==> src/rtl/dram_arb_pkg.sv <==
// Shared types and widths for the two-port DRAM arbiter.
package dram_arb_pkg;
    localparam int ADDR_W = 27;
    localparam int DATA_W = 32;

    typedef enum logic [1:0] {IDLE, BUSY, DONE} arb_state_t;

    typedef struct packed {
        logic [ADDR_W-1:0] addr;
        logic [DATA_W-1:0] din;
        logic              rw;
    } dram_req_t;

    // Instruction fetches are always reads with zeroed write data.
    function automatic dram_req_t ifetch_req(input logic [ADDR_W-1:0] a);
        dram_req_t r;
        r.addr = a;
        r.din  = '0;
        r.rw   = 1'b0;
        return r;
    endfunction
endpackage

==> src/rtl/dram_arbiter_rr_arb2.sv <==
// Two-way round-robin picker: gnt 0 = instruction (req[0]), 1 = data (req[1]).
module rr_arb2 (
    input  logic [1:0] req,
    input  logic       last,
    output logic       gnt
);
    // On a tie the port that did not win last time goes next.
    always_comb begin
        gnt = 1'b0;
        if (req == 2'b11) gnt = ~last;
        else              gnt = req[1];
    end
endmodule

==> src/rtl/dram_arbiter.sv <==
// Serialises instruction-fetch and data requests onto one DRAM port with
// round-robin fairness, routing each completion back to its issuer.
module dram_arbiter
    import dram_arb_pkg::*;
#(
    parameter int TIMEOUT_CYCLES = 4096
) (
    input  logic              sys_clk,
    input  logic              rst,
    input  logic              i_valid,
    input  logic [ADDR_W-1:0] i_addr,
    output logic [DATA_W-1:0] i_dout,
    output logic              i_ready,
    input  logic              d_valid,
    input  logic [ADDR_W-1:0] d_addr,
    input  logic [DATA_W-1:0] d_din,
    input  logic              d_rw,
    output logic [DATA_W-1:0] d_dout,
    output logic              d_ready,
    output logic [ADDR_W-1:0] addr_dram,
    output logic [DATA_W-1:0] din_dram,
    output logic              rw_dram,
    output logic              valid_dram,
    input  logic [DATA_W-1:0] dout_dram,
    input  logic              ready_dram,
    output logic              grant,
    output logic              busy,
    output logic              timeout_err
);
    localparam int WD_W = $clog2(TIMEOUT_CYCLES + 1);

    arb_state_t state, state_nxt;
    logic       last_grant;
    logic       pick;
    logic       do_grant, do_done;
    logic       wd_stall, wd_hit;
    logic [WD_W-1:0] wd_cnt;
    dram_req_t  req_sel;

    rr_arb2 u_rr (
        .req  ({d_valid, i_valid}),
        .last (last_grant),
        .gnt  (pick)
    );

    always_comb begin
        if (pick) begin
            req_sel.addr = d_addr;
            req_sel.din  = d_din;
            req_sel.rw   = d_rw;
        end else begin
            req_sel = ifetch_req(i_addr);
        end
    end

    always_ff @(posedge sys_clk or posedge rst) begin
        if (rst) state <= IDLE;
        else     state <= state_nxt;
    end

    always_comb begin
        state_nxt = state;
        do_grant  = 1'b0;
        do_done   = 1'b0;
        case (state)
            IDLE: if (i_valid || d_valid) begin
                state_nxt = BUSY;
                do_grant  = 1'b1;
            end
            BUSY: if (ready_dram) begin
                state_nxt = DONE;
                do_done   = 1'b1;
            end
            DONE:    state_nxt = IDLE;
            default: state_nxt = IDLE;
        endcase
    end

    // Watchdog only observes; a stalled transaction is never aborted.
    assign wd_stall = (state == BUSY) && !ready_dram;
    assign wd_hit   = (wd_cnt == WD_W'(TIMEOUT_CYCLES - 1));

    always_ff @(posedge sys_clk or posedge rst) begin
        if (rst) begin
            addr_dram   <= '0;
            din_dram    <= '0;
            rw_dram     <= 1'b0;
            valid_dram  <= 1'b0;
            i_dout      <= '0;
            d_dout      <= '0;
            i_ready     <= 1'b0;
            d_ready     <= 1'b0;
            grant       <= 1'b0;
            last_grant  <= 1'b1;
            busy        <= 1'b0;
            timeout_err <= 1'b0;
            wd_cnt      <= '0;
        end else begin
            i_ready <= 1'b0;
            d_ready <= 1'b0;
            busy    <= (state_nxt != IDLE);
            if (do_grant) begin
                {addr_dram, din_dram, rw_dram} <= req_sel;
                valid_dram <= 1'b1;
                grant      <= pick;
                last_grant <= pick;
                wd_cnt     <= '0;
            end
            if (do_done) begin
                valid_dram <= 1'b0;
                if (grant) begin
                    d_dout  <= dout_dram;
                    d_ready <= 1'b1;
                end else begin
                    i_dout  <= dout_dram;
                    i_ready <= 1'b1;
                end
            end
            if (wd_stall && !timeout_err) begin
                wd_cnt <= wd_cnt + WD_W'(1);
                if (wd_hit) timeout_err <= 1'b1;
            end
        end
    end
endmodule

==> config.mk <==
export PLATFORM = ihp-sg13g2
export DESIGN_NAME = dram_arbiter
export DESIGN_NICKNAME = d
export VERILOG_FILES = /design/src/rtl/dram_arb_pkg.sv /design/src/rtl/dram_arbiter_rr_arb2.sv /design/src/rtl/dram_arbiter.sv
export SDC_FILE = /design/constraint.sdc
export NUM_CORES = 1
export LEC_CHECK = 0
export ABC_AREA = 0
export BUFFER_PORTS_ARGS = -buffer_cell sg13g2_buf_2
export CAP_MARGIN = 10
export CORE_MARGIN = 22
export CORE_UTILIZATION = 51
export CTS_BUF_LIST = sg13g2_buf_8
export DETAILED_ROUTE_END_ITERATION = 7
export PLACE_DENSITY = 0.84
export SLEW_MARGIN = 20
export SYNTH_ARGS = -nofsm -noshare
export SYNTH_HDL_FRONTEND = slang
export SYNTH_SLANG_ARGS = --single-unit
==> constraint.sdc <==
create_clock -name sys_clk -period 4.7 [get_ports sys_clk]
set_input_delay 1.175 -clock sys_clk [delete_from_list [all_inputs] [get_ports sys_clk]]
set_output_delay 1.175 -clock sys_clk [all_outputs]
set_load 0.005 [all_outputs]
==> out/results.ini, run 1 <==
[hold_path]
min_to=din_dram[16]$_DFFE_PP0P_
min_from=din_dram[16]$_DFFE_PP0P_
holdPathStages=2
worstHoldPathType=flip-flop to flip-flop

[power_and_ir_drop]
power.density_nw_per_um2=347
vdd_drop_max_v=0.00356
combPwrFrac_pct=23.6
pwr-share-seq_pct=53.2
clkPwrFrac_pct=23.3
power_switching_mw=1.19
swShare_pct=23.5
p_int_mw=3.85
power.total_mw=5.04
leakagePower_nw=530

[logic_synthesis]
syn_avg_cell_area_um2=21.8
yosys_warnings=1
netlist_instances=507
synth.yosys.seq_area_share_pct=64.7
synth.distinct_cells=27
synth_nets=631
synth_seq_cells=146
syn_area_um2=11100

[place]
numPortBuffers=253
dpl.hpwl_um=21900
dpl.cell_count=783
place.gp.congestion=0.619

[sta]
slew_viol_final=0
max_freq_ghz=0.441
hold_slack_ns=0.299
drv_fanout=1
min_period_ns=2.27
tightest_slew_ns=0.271
tns_ns=0
hold_viol=0
finalSetupViolCount=0
maxSlewHeadroom_pct=89.2
fin_skew_ns=0.00737
rsz0062_at_grt=false
period_share_pct=48.2

[layout]
nets=958
area_delta_synth_final_pct=31.4
drive_above_1_share_pct=36.2
fin_cells=846
antenna_cells=0

[clock_tree]
worstSkewPairLatency_ns=0.30
postCtsSetupBuffers=0
clockBufferDepth=3
clkTransAtPathRegs_ns=0.02
ctsRootBufferMaster=buf_8
cts_sinks=146
postCtsHoldBufs=0
cts_resized=0
cts_tree=done
h-tree-depth=5
numCtsBuffers=49

[global_routing]
grt-ovfl-total=0
grt_pass1_vias=5375
grt_pass1_wl_um=41200
grt_max_degree=17
antenna_found_initial=0
grt_usage_pct=10.1

[setup_path]
rrSetupSlack_ns=3.11
rr_worst_depth=8
arrival_ns=2.38
crit_path_max_fanout=8
r2r_start=state[1]$_DFF_PP0_
cp-start-kind=input pin
critical_path_class=input pin to asynchronous set/reset pin
required_ns=4.81
rr_endpoint=din_dram[23]$_DFFE_PP0P_
end_kind=asynchronous set/reset pin

[floorplan]
die-area_um2=36600
ioPinCount=254
die_y_um=191
core_um2=21100
rows=38
initial_core_util_pct=52.4
die_w_um=191
taps=0

[detailed_routing]
drt_iter0_markers=210
drc=0
finalWirelength_um=27900
drt-vias-per-instance=5.96
wl_per_cell_um=33.0
firstDrtPassIters=4
ant_nets=0
vias=5039

[status]
status=finished with violations
violations=fanout limit

[run]
cap_violations=0

worst max-delay path, cell delays in order:
cell and delay [ns]:
buf_2 0.06, inv_1 0.14, buf_1 0.25, buf_1 0.25
buf_1 0.25, buf_1 0.26
final cells by class:
type,instances,area (um2)
clock buffer,49,1160
clock inverter,14,76.2
fill,923,6570
inverter,41,223
multi-input combinational,285,3210
sequential,146,7150
timing repair buffer,311,2720
cell families (layout without fill, tap and decap cells):
group / count (synthesis) / in the layout / share of synthesized area, %
compound gates: 84 / 84 / 7.64
xor+xnor: 1 / 1 / 0.131
buf+inv: 76 / 415 / 6.30
flops: 146 / 146 / 64.7
mux: 68 / 68 / 11.2
simple gates: 132 / 132 / 10.0
through the flow:
step	instance area, um2	utilization [%]	worst slack, ns
final	14500	68.9	2.43
after floorplan	11100	-	0.828
after detailed placement	13300	63.0	2.15
after CTS	14500	68.9	2.42
after global placement	13300	63.0	2.26
after global routing	14500	68.9	2.35
worst max-delay path by stage:
stage / from / end
2_1_floorplan: rst / addr_dram[0]$_DFFE_PP0P_
3_3_place_gp: rst / addr_dram[23]$_DFFE_PP0P_
3_5_place_dp: rst / addr_dram[22]$_DFFE_PP0P_
4_1_cts: rst / addr_dram[20]$_DFFE_PP0P_
5_1_grt: rst / addr_dram[20]$_DFFE_PP0P_
6_report: rst / addr_dram[20]$_DFFE_PP0P_
cells in the mapped netlist:
cell type	n	area share, %
nor2b_1	2	0.16
buf_4	1	0.13
mux2_1	67	11
buf_16	1	0.41
and2_1	4	0.33
nand2_1	70	4.6
dfrbpq_1	146	65
nand3_1	30	2.5
nor3_2	2	0.30
inv_1	41	2.0
buf_8	9	1.9
buf_1	9	0.59
or2_1	1	0.082
nor3_1	3	0.25
buf_2	15	1.2
a21oi_1	8	0.66
nor2_1	5	0.33
nand2b_1	3	0.25
a21o_1	9	1.0
xor2_1	1	0.13
a22oi_1	28	2.7
and3_1	2	0.23
nor2b_2	1	0.11
o21ai_1	39	3.2
nand4_1	7	0.69
mux2_2	1	0.18
and4_1	2	0.26
sequential cells by signal (all words and copies together) (netlist names):
register and flops:
grant 1, last_grant 1, busy 1, valid_dram 1, d_dout 32, din_dram 32, rw_dram 1, wd_cnt 13
state 2, i_dout 32, addr_dram 27, i_ready 1, d_ready 1, timeout_err 1
cells in the final DEF, fill, tap and decap left out, types with 9 or more instances in the layout:
master,synthesis,routed
buf_2,15,253
dfrbpq_1,146,146
nand2_1,70,70
mux2_1,67,67
buf_1,9,58
inv_1,41,55
buf_8,9,49
o21ai_1,39,39
nand3_1,30,30
a22oi_1,28,28
a21o_1,9,9
routing by layer:
layer,up-vias,wire length (um),track usage [%]
Metal1,2517,-,-
Metal2,2405,15100,25.8
Metal3,117,12200,15.4
Metal4,0,644,0.479
Metal5,-,0,0
power by group through the flow:
stage / Clock (mW) / Combinational [mW] / Sequential [mW]
after floorplan: 0 / 0.582 / 2.65
after global placement: 0 / 1.14 / 2.66
after detailed placement: 0 / 1.18 / 2.68
after CTS: 1.18 / 1.20 / 2.68
after global routing: 1.23 / 1.29 / 2.72
final: 1.17 / 1.19 / 2.68
No activity file was read; power rests on OpenSTA's default activity.
==> run 2: changes to the inputs <==
--- a/config.mk
+++ b/config.mk
@@ -9,10 +9,10 @@
 export BUFFER_PORTS_ARGS = -buffer_cell sg13g2_buf_2
 export CAP_MARGIN = 10
 export CORE_MARGIN = 22
-export CORE_UTILIZATION = 51
+export CORE_UTILIZATION = 46
 export CTS_BUF_LIST = sg13g2_buf_8
 export DETAILED_ROUTE_END_ITERATION = 7
-export PLACE_DENSITY = 0.84
+export PLACE_DENSITY = 0.8
 export SLEW_MARGIN = 20
 export SYNTH_ARGS = -nofsm -noshare
 export SYNTH_HDL_FRONTEND = slang
==> constraint.sdc (replaced) <==
create_clock -name sys_clk -period 1.9 [get_ports sys_clk]
set_input_delay 0.475 -clock sys_clk [delete_from_list [all_inputs] [get_ports sys_clk]]
set_output_delay 0.475 -clock sys_clk [all_outputs]
set_load 0.005 [all_outputs]
==> out/results.ini, run 2 (same netlist as run 1, synthesis figures left out) <==
[sta]
hold_viol=0  ; unchanged
slew_viol_final=0  ; unchanged
tns_ns=0  ; unchanged
maxSlewHeadroom_pct=83.1  ; -6.1 points
min_period_ns=1.32
period_share_pct=69.7
fin_skew_ns=0.0101  ; +0.00270 ns
hold_slack_ns=0.297  ; -0.00174 ns
tightest_slew_ns=0.423  ; +0.152 ns
max_freq_ghz=0.755
finalSetupViolCount=0  ; unchanged
drv_fanout=1  ; unchanged
rsz0062_at_grt=false

[setup_path]
rr_worst_depth=6  ; -2
cp-endpoint=d_dout[11]$_DFFE_PP0P_
rrSetupSlack_ns=0.58  ; -2.53 ns
cp-start-kind=flip-flop
critical_path_class=flip-flop to flip-flop
end_kind=flip-flop
r2r_start=state[0]$_DFF_PP0_
arrival_ns=1.50  ; -0.88 ns
crit_path_max_fanout=8  ; unchanged
rr_endpoint=d_dout[11]$_DFFE_PP0P_
startpoint=state[0]$_DFF_PP0_
required_ns=2.08  ; -2.73 ns

[floorplan]
taps=0  ; unchanged
die_w_um=199  ; +4.1%
initial_core_util_pct=47.3  ; -5.1 points
die-area_um2=39600  ; +8.3%
die_y_um=199  ; +4.1%
rows=40  ; +5.3%
ioPinCount=254  ; unchanged
core_um2=23400  ; +11%

[layout]
final_common_cell=buf_2
drive_above_1_share_pct=37.1  ; +0.95 points
area_delta_synth_final_pct=32.8
antenna_cells=0  ; unchanged
layout_common_cells=258 x buf_2, 146 x dfrbpq_1, 70 x nand2_1
reg_top3=d_dout: 32 flops, din_dram: 32 flops, i_dout: 32 flops
nets=966  ; +0.84%

[place]
numPortBuffers=253  ; unchanged
place.gp.congestion=0.632  ; +2.1%
dpl.hpwl_um=22000  ; +0.23%

[detailed_routing]
wl_per_cell_um=33.3  ; +0.81%
drc=0  ; unchanged
drt_iter0_markers=284  ; +35%
ant_nets=0  ; unchanged
vias=4970  ; -1.4%
drt-vias-per-instance=5.82  ; -2.3%
firstDrtPassIters=4  ; unchanged
finalWirelength_um=28400  ; +1.8%

[clock_tree]
h-tree-depth=5  ; unchanged
cts_sinks=146  ; unchanged
ctsRootBufferMaster=buf_8
postCtsHoldBufs=0  ; unchanged
worstSkewPairLatency_ns=0.31  ; about the same
clkTransAtPathRegs_ns=0.03  ; about the same
numCtsBuffers=49  ; unchanged
postCtsSetupBuffers=0  ; unchanged
clockBufferDepth=3  ; unchanged
cts_resized=0  ; unchanged
cts_tree=done

[power_and_ir_drop]
power.density_nw_per_um2=853  ; +150%
leakagePower_nw=673  ; +27%
vdd_drop_max_v=0.00564  ; +59%

[run]
cap_violations=0  ; unchanged

[hold_path]
min_from=din_dram[28]$_DFFE_PP0P_
worstHoldPathType=flip-flop to flip-flop

[status]
violations=fanout limit
status=finished with violations

[global_routing]
grt_pass1_vias=5261  ; -2.1%
antenna_found_initial=0  ; unchanged
grt_pass1_wl_um=41400  ; +0.49%
grt-ovfl-total=0  ; unchanged
grt_usage_pct=9.48  ; -0.64 points
grt_max_degree=17  ; unchanged

run 2: cell types whose count changed in the layout (fill, tap and decap cells not counted):
| cell | delta |
|---|---|
| buf_1 | -2 |
| buf_2 | +5 |
| buf_8 | +5 |
| inv_1 | -1 |
| inv_4 | +1 |
run 2: report_power, final:
group          switching [mW]  internal [mW]
Combinational            1.42           1.59
Clock                    1.00           1.91
Sequential              0.514           6.09
Total                    2.94           9.59
run 2: worst max-delay path: stages, from the launching register on:
cell and delay (ns):
dfrbpq_1 0.19, nor2b_2 0.15, nand2_1 0.12, inv_1 0.06, and2_1 0.19, buf_1 0.25
mux2_1 0.23
run 2: final cells by class:
class                   instances  area, um2
fillers                      1062       8690
flip-flops and latches        146       7150
multi-input cells             285       3210
repair buffers                319       2860
clock buffers                  49       1160
inverters                      41        229
clock inverters                14       76.2
run 2: layer usage:
| layer | up-vias | GRT usage, % | routed length [um] |
|---|---|---|---|
| Metal2 | 2308 | 24.3 | 15400 |
| Metal3 | 129 | 14.4 | 12400 |
| Metal4 | 6 | 0.350 | 662 |
| Metal1 | 2527 | - | - |
| Metal5 | - | 0 | 12 |
run 2: worst min-delay path by stage:
stage	endpoint	slack [ns]	depth (start not counted)
detailed placement	din_dram[14]$_DFFE_PP0P_	0.29	2
finish	din_dram[28]$_DFFE_PP0P_	0.30	2
CTS	din_dram[11]$_DFFE_PP0P_	0.30	2
global placement	rw_dram$_DFFE_PP0P_	0.29	2
floorplan	wd_cnt[10]$_DFFE_PP0P_	0.28	2
global route	din_dram[9]$_DFFE_PP0P_	0.30	3
run 2: metrics by stage:
stage / instances / total power, mW / util, % / area (um2) / setup slack [ns]
final: 854 / 12.5 / 62.8 / 14700 / 0.576
after global routing: 854 / 13.1 / 62.8 / 14700 / 0.446
after CTS: 854 / 12.6 / 62.8 / 14700 / 0.553
after detailed placement: 791 / 9.62 / 57.6 / 13500 / 0.370
after global placement: 791 / 9.50 / 57.6 / 13500 / 0.387
after floorplan: 507 / 7.97 / - / 11100 / 0.581
==> run 3: changes to the inputs <==
--- a/config.mk
+++ b/config.mk
@@ -9,10 +9,10 @@
 export BUFFER_PORTS_ARGS = -buffer_cell sg13g2_buf_2
 export CAP_MARGIN = 10
 export CORE_MARGIN = 22
-export CORE_UTILIZATION = 46
+export CORE_UTILIZATION = 51
 export CTS_BUF_LIST = sg13g2_buf_8
 export DETAILED_ROUTE_END_ITERATION = 7
-export PLACE_DENSITY = 0.8
+export PLACE_DENSITY = 0.84
 export SLEW_MARGIN = 20
 export SYNTH_ARGS = -nofsm -noshare
 export SYNTH_HDL_FRONTEND = slang
==> constraint.sdc (replaced) <==
create_clock -name sys_clk -period 1.4 [get_ports sys_clk]
set_input_delay 0.35 -clock sys_clk [delete_from_list [all_inputs] [get_ports sys_clk]]
set_output_delay 0.35 -clock sys_clk [all_outputs]
set_load 0.005 [all_outputs]
==> out/results.ini, run 3 (same netlist as run 1, synthesis figures left out) <==
[sta]
fin_skew_ns=0.00846  ; -0.00161 ns
hold_slack_ns=0.214  ; -0.0833 ns
worst_slack_ns=0.112  ; -0.465 ns
period_share_pct=92.0  ; +22 points
tightest_slew_ns=0.302  ; -0.120 ns
max_freq_ghz=0.776  ; +2.7%
slew_viol_final=0  ; unchanged
rsz0062_at_grt=false
tns_ns=0  ; unchanged
maxSlewHeadroom_pct=88.0  ; +4.8 points
hold_viol=0  ; unchanged
drv_fanout=1  ; unchanged
min_period_ns=1.29  ; -0.0352 ns
finalSetupViolCount=0  ; unchanged

[global_routing]
grt-ovfl-total=0  ; unchanged
grt_max_degree=17  ; unchanged
grt_usage_pct=10.6  ; +1.1 points
grt_pass1_vias=5387  ; +2.4%
grt_pass1_wl_um=42900  ; +3.7%
antenna_found_initial=0  ; unchanged

[floorplan]
ioPinCount=254  ; unchanged
die_w_um=191  ; -3.9%
initial_core_util_pct=52.4  ; +5.1 points
die-area_um2=36600  ; -7.7%
die_y_um=191  ; -3.9%
rows=38  ; -5.0%
taps=0  ; unchanged
core_um2=21100  ; -9.7%

[layout]
final_common_cell=buf_2
design_area_um2=14900  ; +1.1%
area_delta_synth_final_pct=34.3
layout_common_cells=265 x buf_2, 146 x dfrbpq_1, 70 x nand2_1
reg_top3=d_dout: 32 flops, din_dram: 32 flops, i_dout: 32 flops
seq_area_um2=7150  ; unchanged
fin_cells=868  ; +1.6%
multi_input_area_um2=3210  ; unchanged
fill_cells=893  ; -16%
nets=980  ; +1.4%
drive_above_1_share_pct=38.0  ; +0.90 points
antenna_cells=0  ; unchanged
post-route-util_pct=70.4  ; +7.6 points

[setup_path]
rr_worst_depth=7  ; +1
rr_endpoint=d_dout[4]$_DFFE_PP0P_
r2r_start=state[0]$_DFF_PP0_
arrival_ns=1.46  ; -0.04 ns
crit_chain=nor2b_2 -> nand2_1 -> inv_1 -> and2_1 -> buf_8 -> buf_1 -> mux2_1
crit_slowest_cell=mux2_1
crit_path_max_fanout=7  ; -1
cp-start-kind=flip-flop
slowest_delay_ns=0.23  ; -0.02 ns
end_kind=flip-flop
critical_path_class=flip-flop to flip-flop
rrSetupSlack_ns=0.11  ; -0.46 ns
required_ns=1.57  ; -0.51 ns

[hold_path]
min_from=d_din[3]
holdPathStages=3  ; +1
worstHoldPathType=input pin to flip-flop
min_to=din_dram[3]$_DFFE_PP0P_

[power_and_ir_drop]
leakagePower_nw=520  ; -23%
power.density_nw_per_um2=1160  ; +36%
vdd_drop_max_v=0.0102  ; +80%
power.total_mw=17.2  ; +37%

[detailed_routing]
firstDrtPassIters=5  ; +1
drt_iter0_markers=320  ; +13%
wl_per_cell_um=33.9  ; +1.8%
finalWirelength_um=29400  ; +3.5%
ant_nets=0  ; unchanged
drc=0  ; unchanged
vias=5163  ; +3.9%
drt-vias-per-instance=5.95  ; +2.2%

[clock_tree]
ctsRootBufferMaster=buf_8
cts_tree=done
cts_resized=0  ; unchanged
worstSkewPairLatency_ns=0.30  ; about the same
h-tree-depth=5  ; unchanged
clockBufferDepth=3  ; unchanged
postCtsSetupBuffers=0  ; unchanged
postCtsHoldBufs=0  ; unchanged
clkTransAtPathRegs_ns=0.03  ; about the same
numCtsBuffers=49  ; unchanged
cts_sinks=146  ; unchanged

[place]
dpl.cell_count=805  ; +1.8%
preCtsSetupSlack_ns=0.0906  ; -0.280 ns
place.gp.congestion=0.616  ; -2.5%
postPlaceCellArea_um2=13600  ; +1.2%
dpl.hpwl_um=22100  ; +0.74%
numPortBuffers=253  ; unchanged

[run]
cap_violations=0  ; unchanged

[status]
status=finished with violations
violations=fanout limit

## run 3: worst max-delay path: cells and delay by family (launching register included)
family,cells,cell delay (ns)
buf+inv,3,0.32
simple gates,3,0.43
mux,1,0.23
flops,1,0.19
## run 3: metal layers
metal   share of wire (%)  track usage [%]  wire length, um  vias to the layer above
Metal3                 44             16.3            12900                      132
Metal1                  -                -                -                     2567
Metal2                 53             27.0            15700                     2464
Metal4                3.0            0.270              891                        0
Metal5                  0                0                0                        -
## run 3: area by class of cell
| class | instances | area share [%] |
|---|---|---|
| Clock buffer | 49 | 7.78 |
| Clock inverter | 14 | 0.513 |
| Sequential cell | 146 | 48.2 |
| Inverter | 41 | 1.54 |
| Timing Repair Buffer | 333 | 20.4 |
| Multi-Input combinational cell | 285 | 21.6 |
## run 3: worst max path at each step
stage                                   from                        to  slack, ns  depth (start not counted)
after floorplan                          rst  addr_dram[0]$_DFFE_PP0P_       0.21                          1
after global placement            ready_dram     wd_cnt[3]$_DFFE_PP0P_       0.16                          6
after detailed placement          ready_dram     wd_cnt[3]$_DFFE_PP0P_       0.09                          6
after CTS                 state[0]$_DFF_PP0_     d_dout[4]$_DFFE_PP0P_       0.12                          7
after global routing      state[0]$_DFF_PP0_     d_dout[4]$_DFFE_PP0P_       0.03                          7
final                     state[0]$_DFF_PP0_     d_dout[4]$_DFFE_PP0P_       0.11                          7
## run 3: power breakdown
part / switching, mW / internal (mW)
registers: 0.720 / 8.27
clock network: 1.36 / 2.59
logic: 1.99 / 2.26
total: 4.08 / 13.1
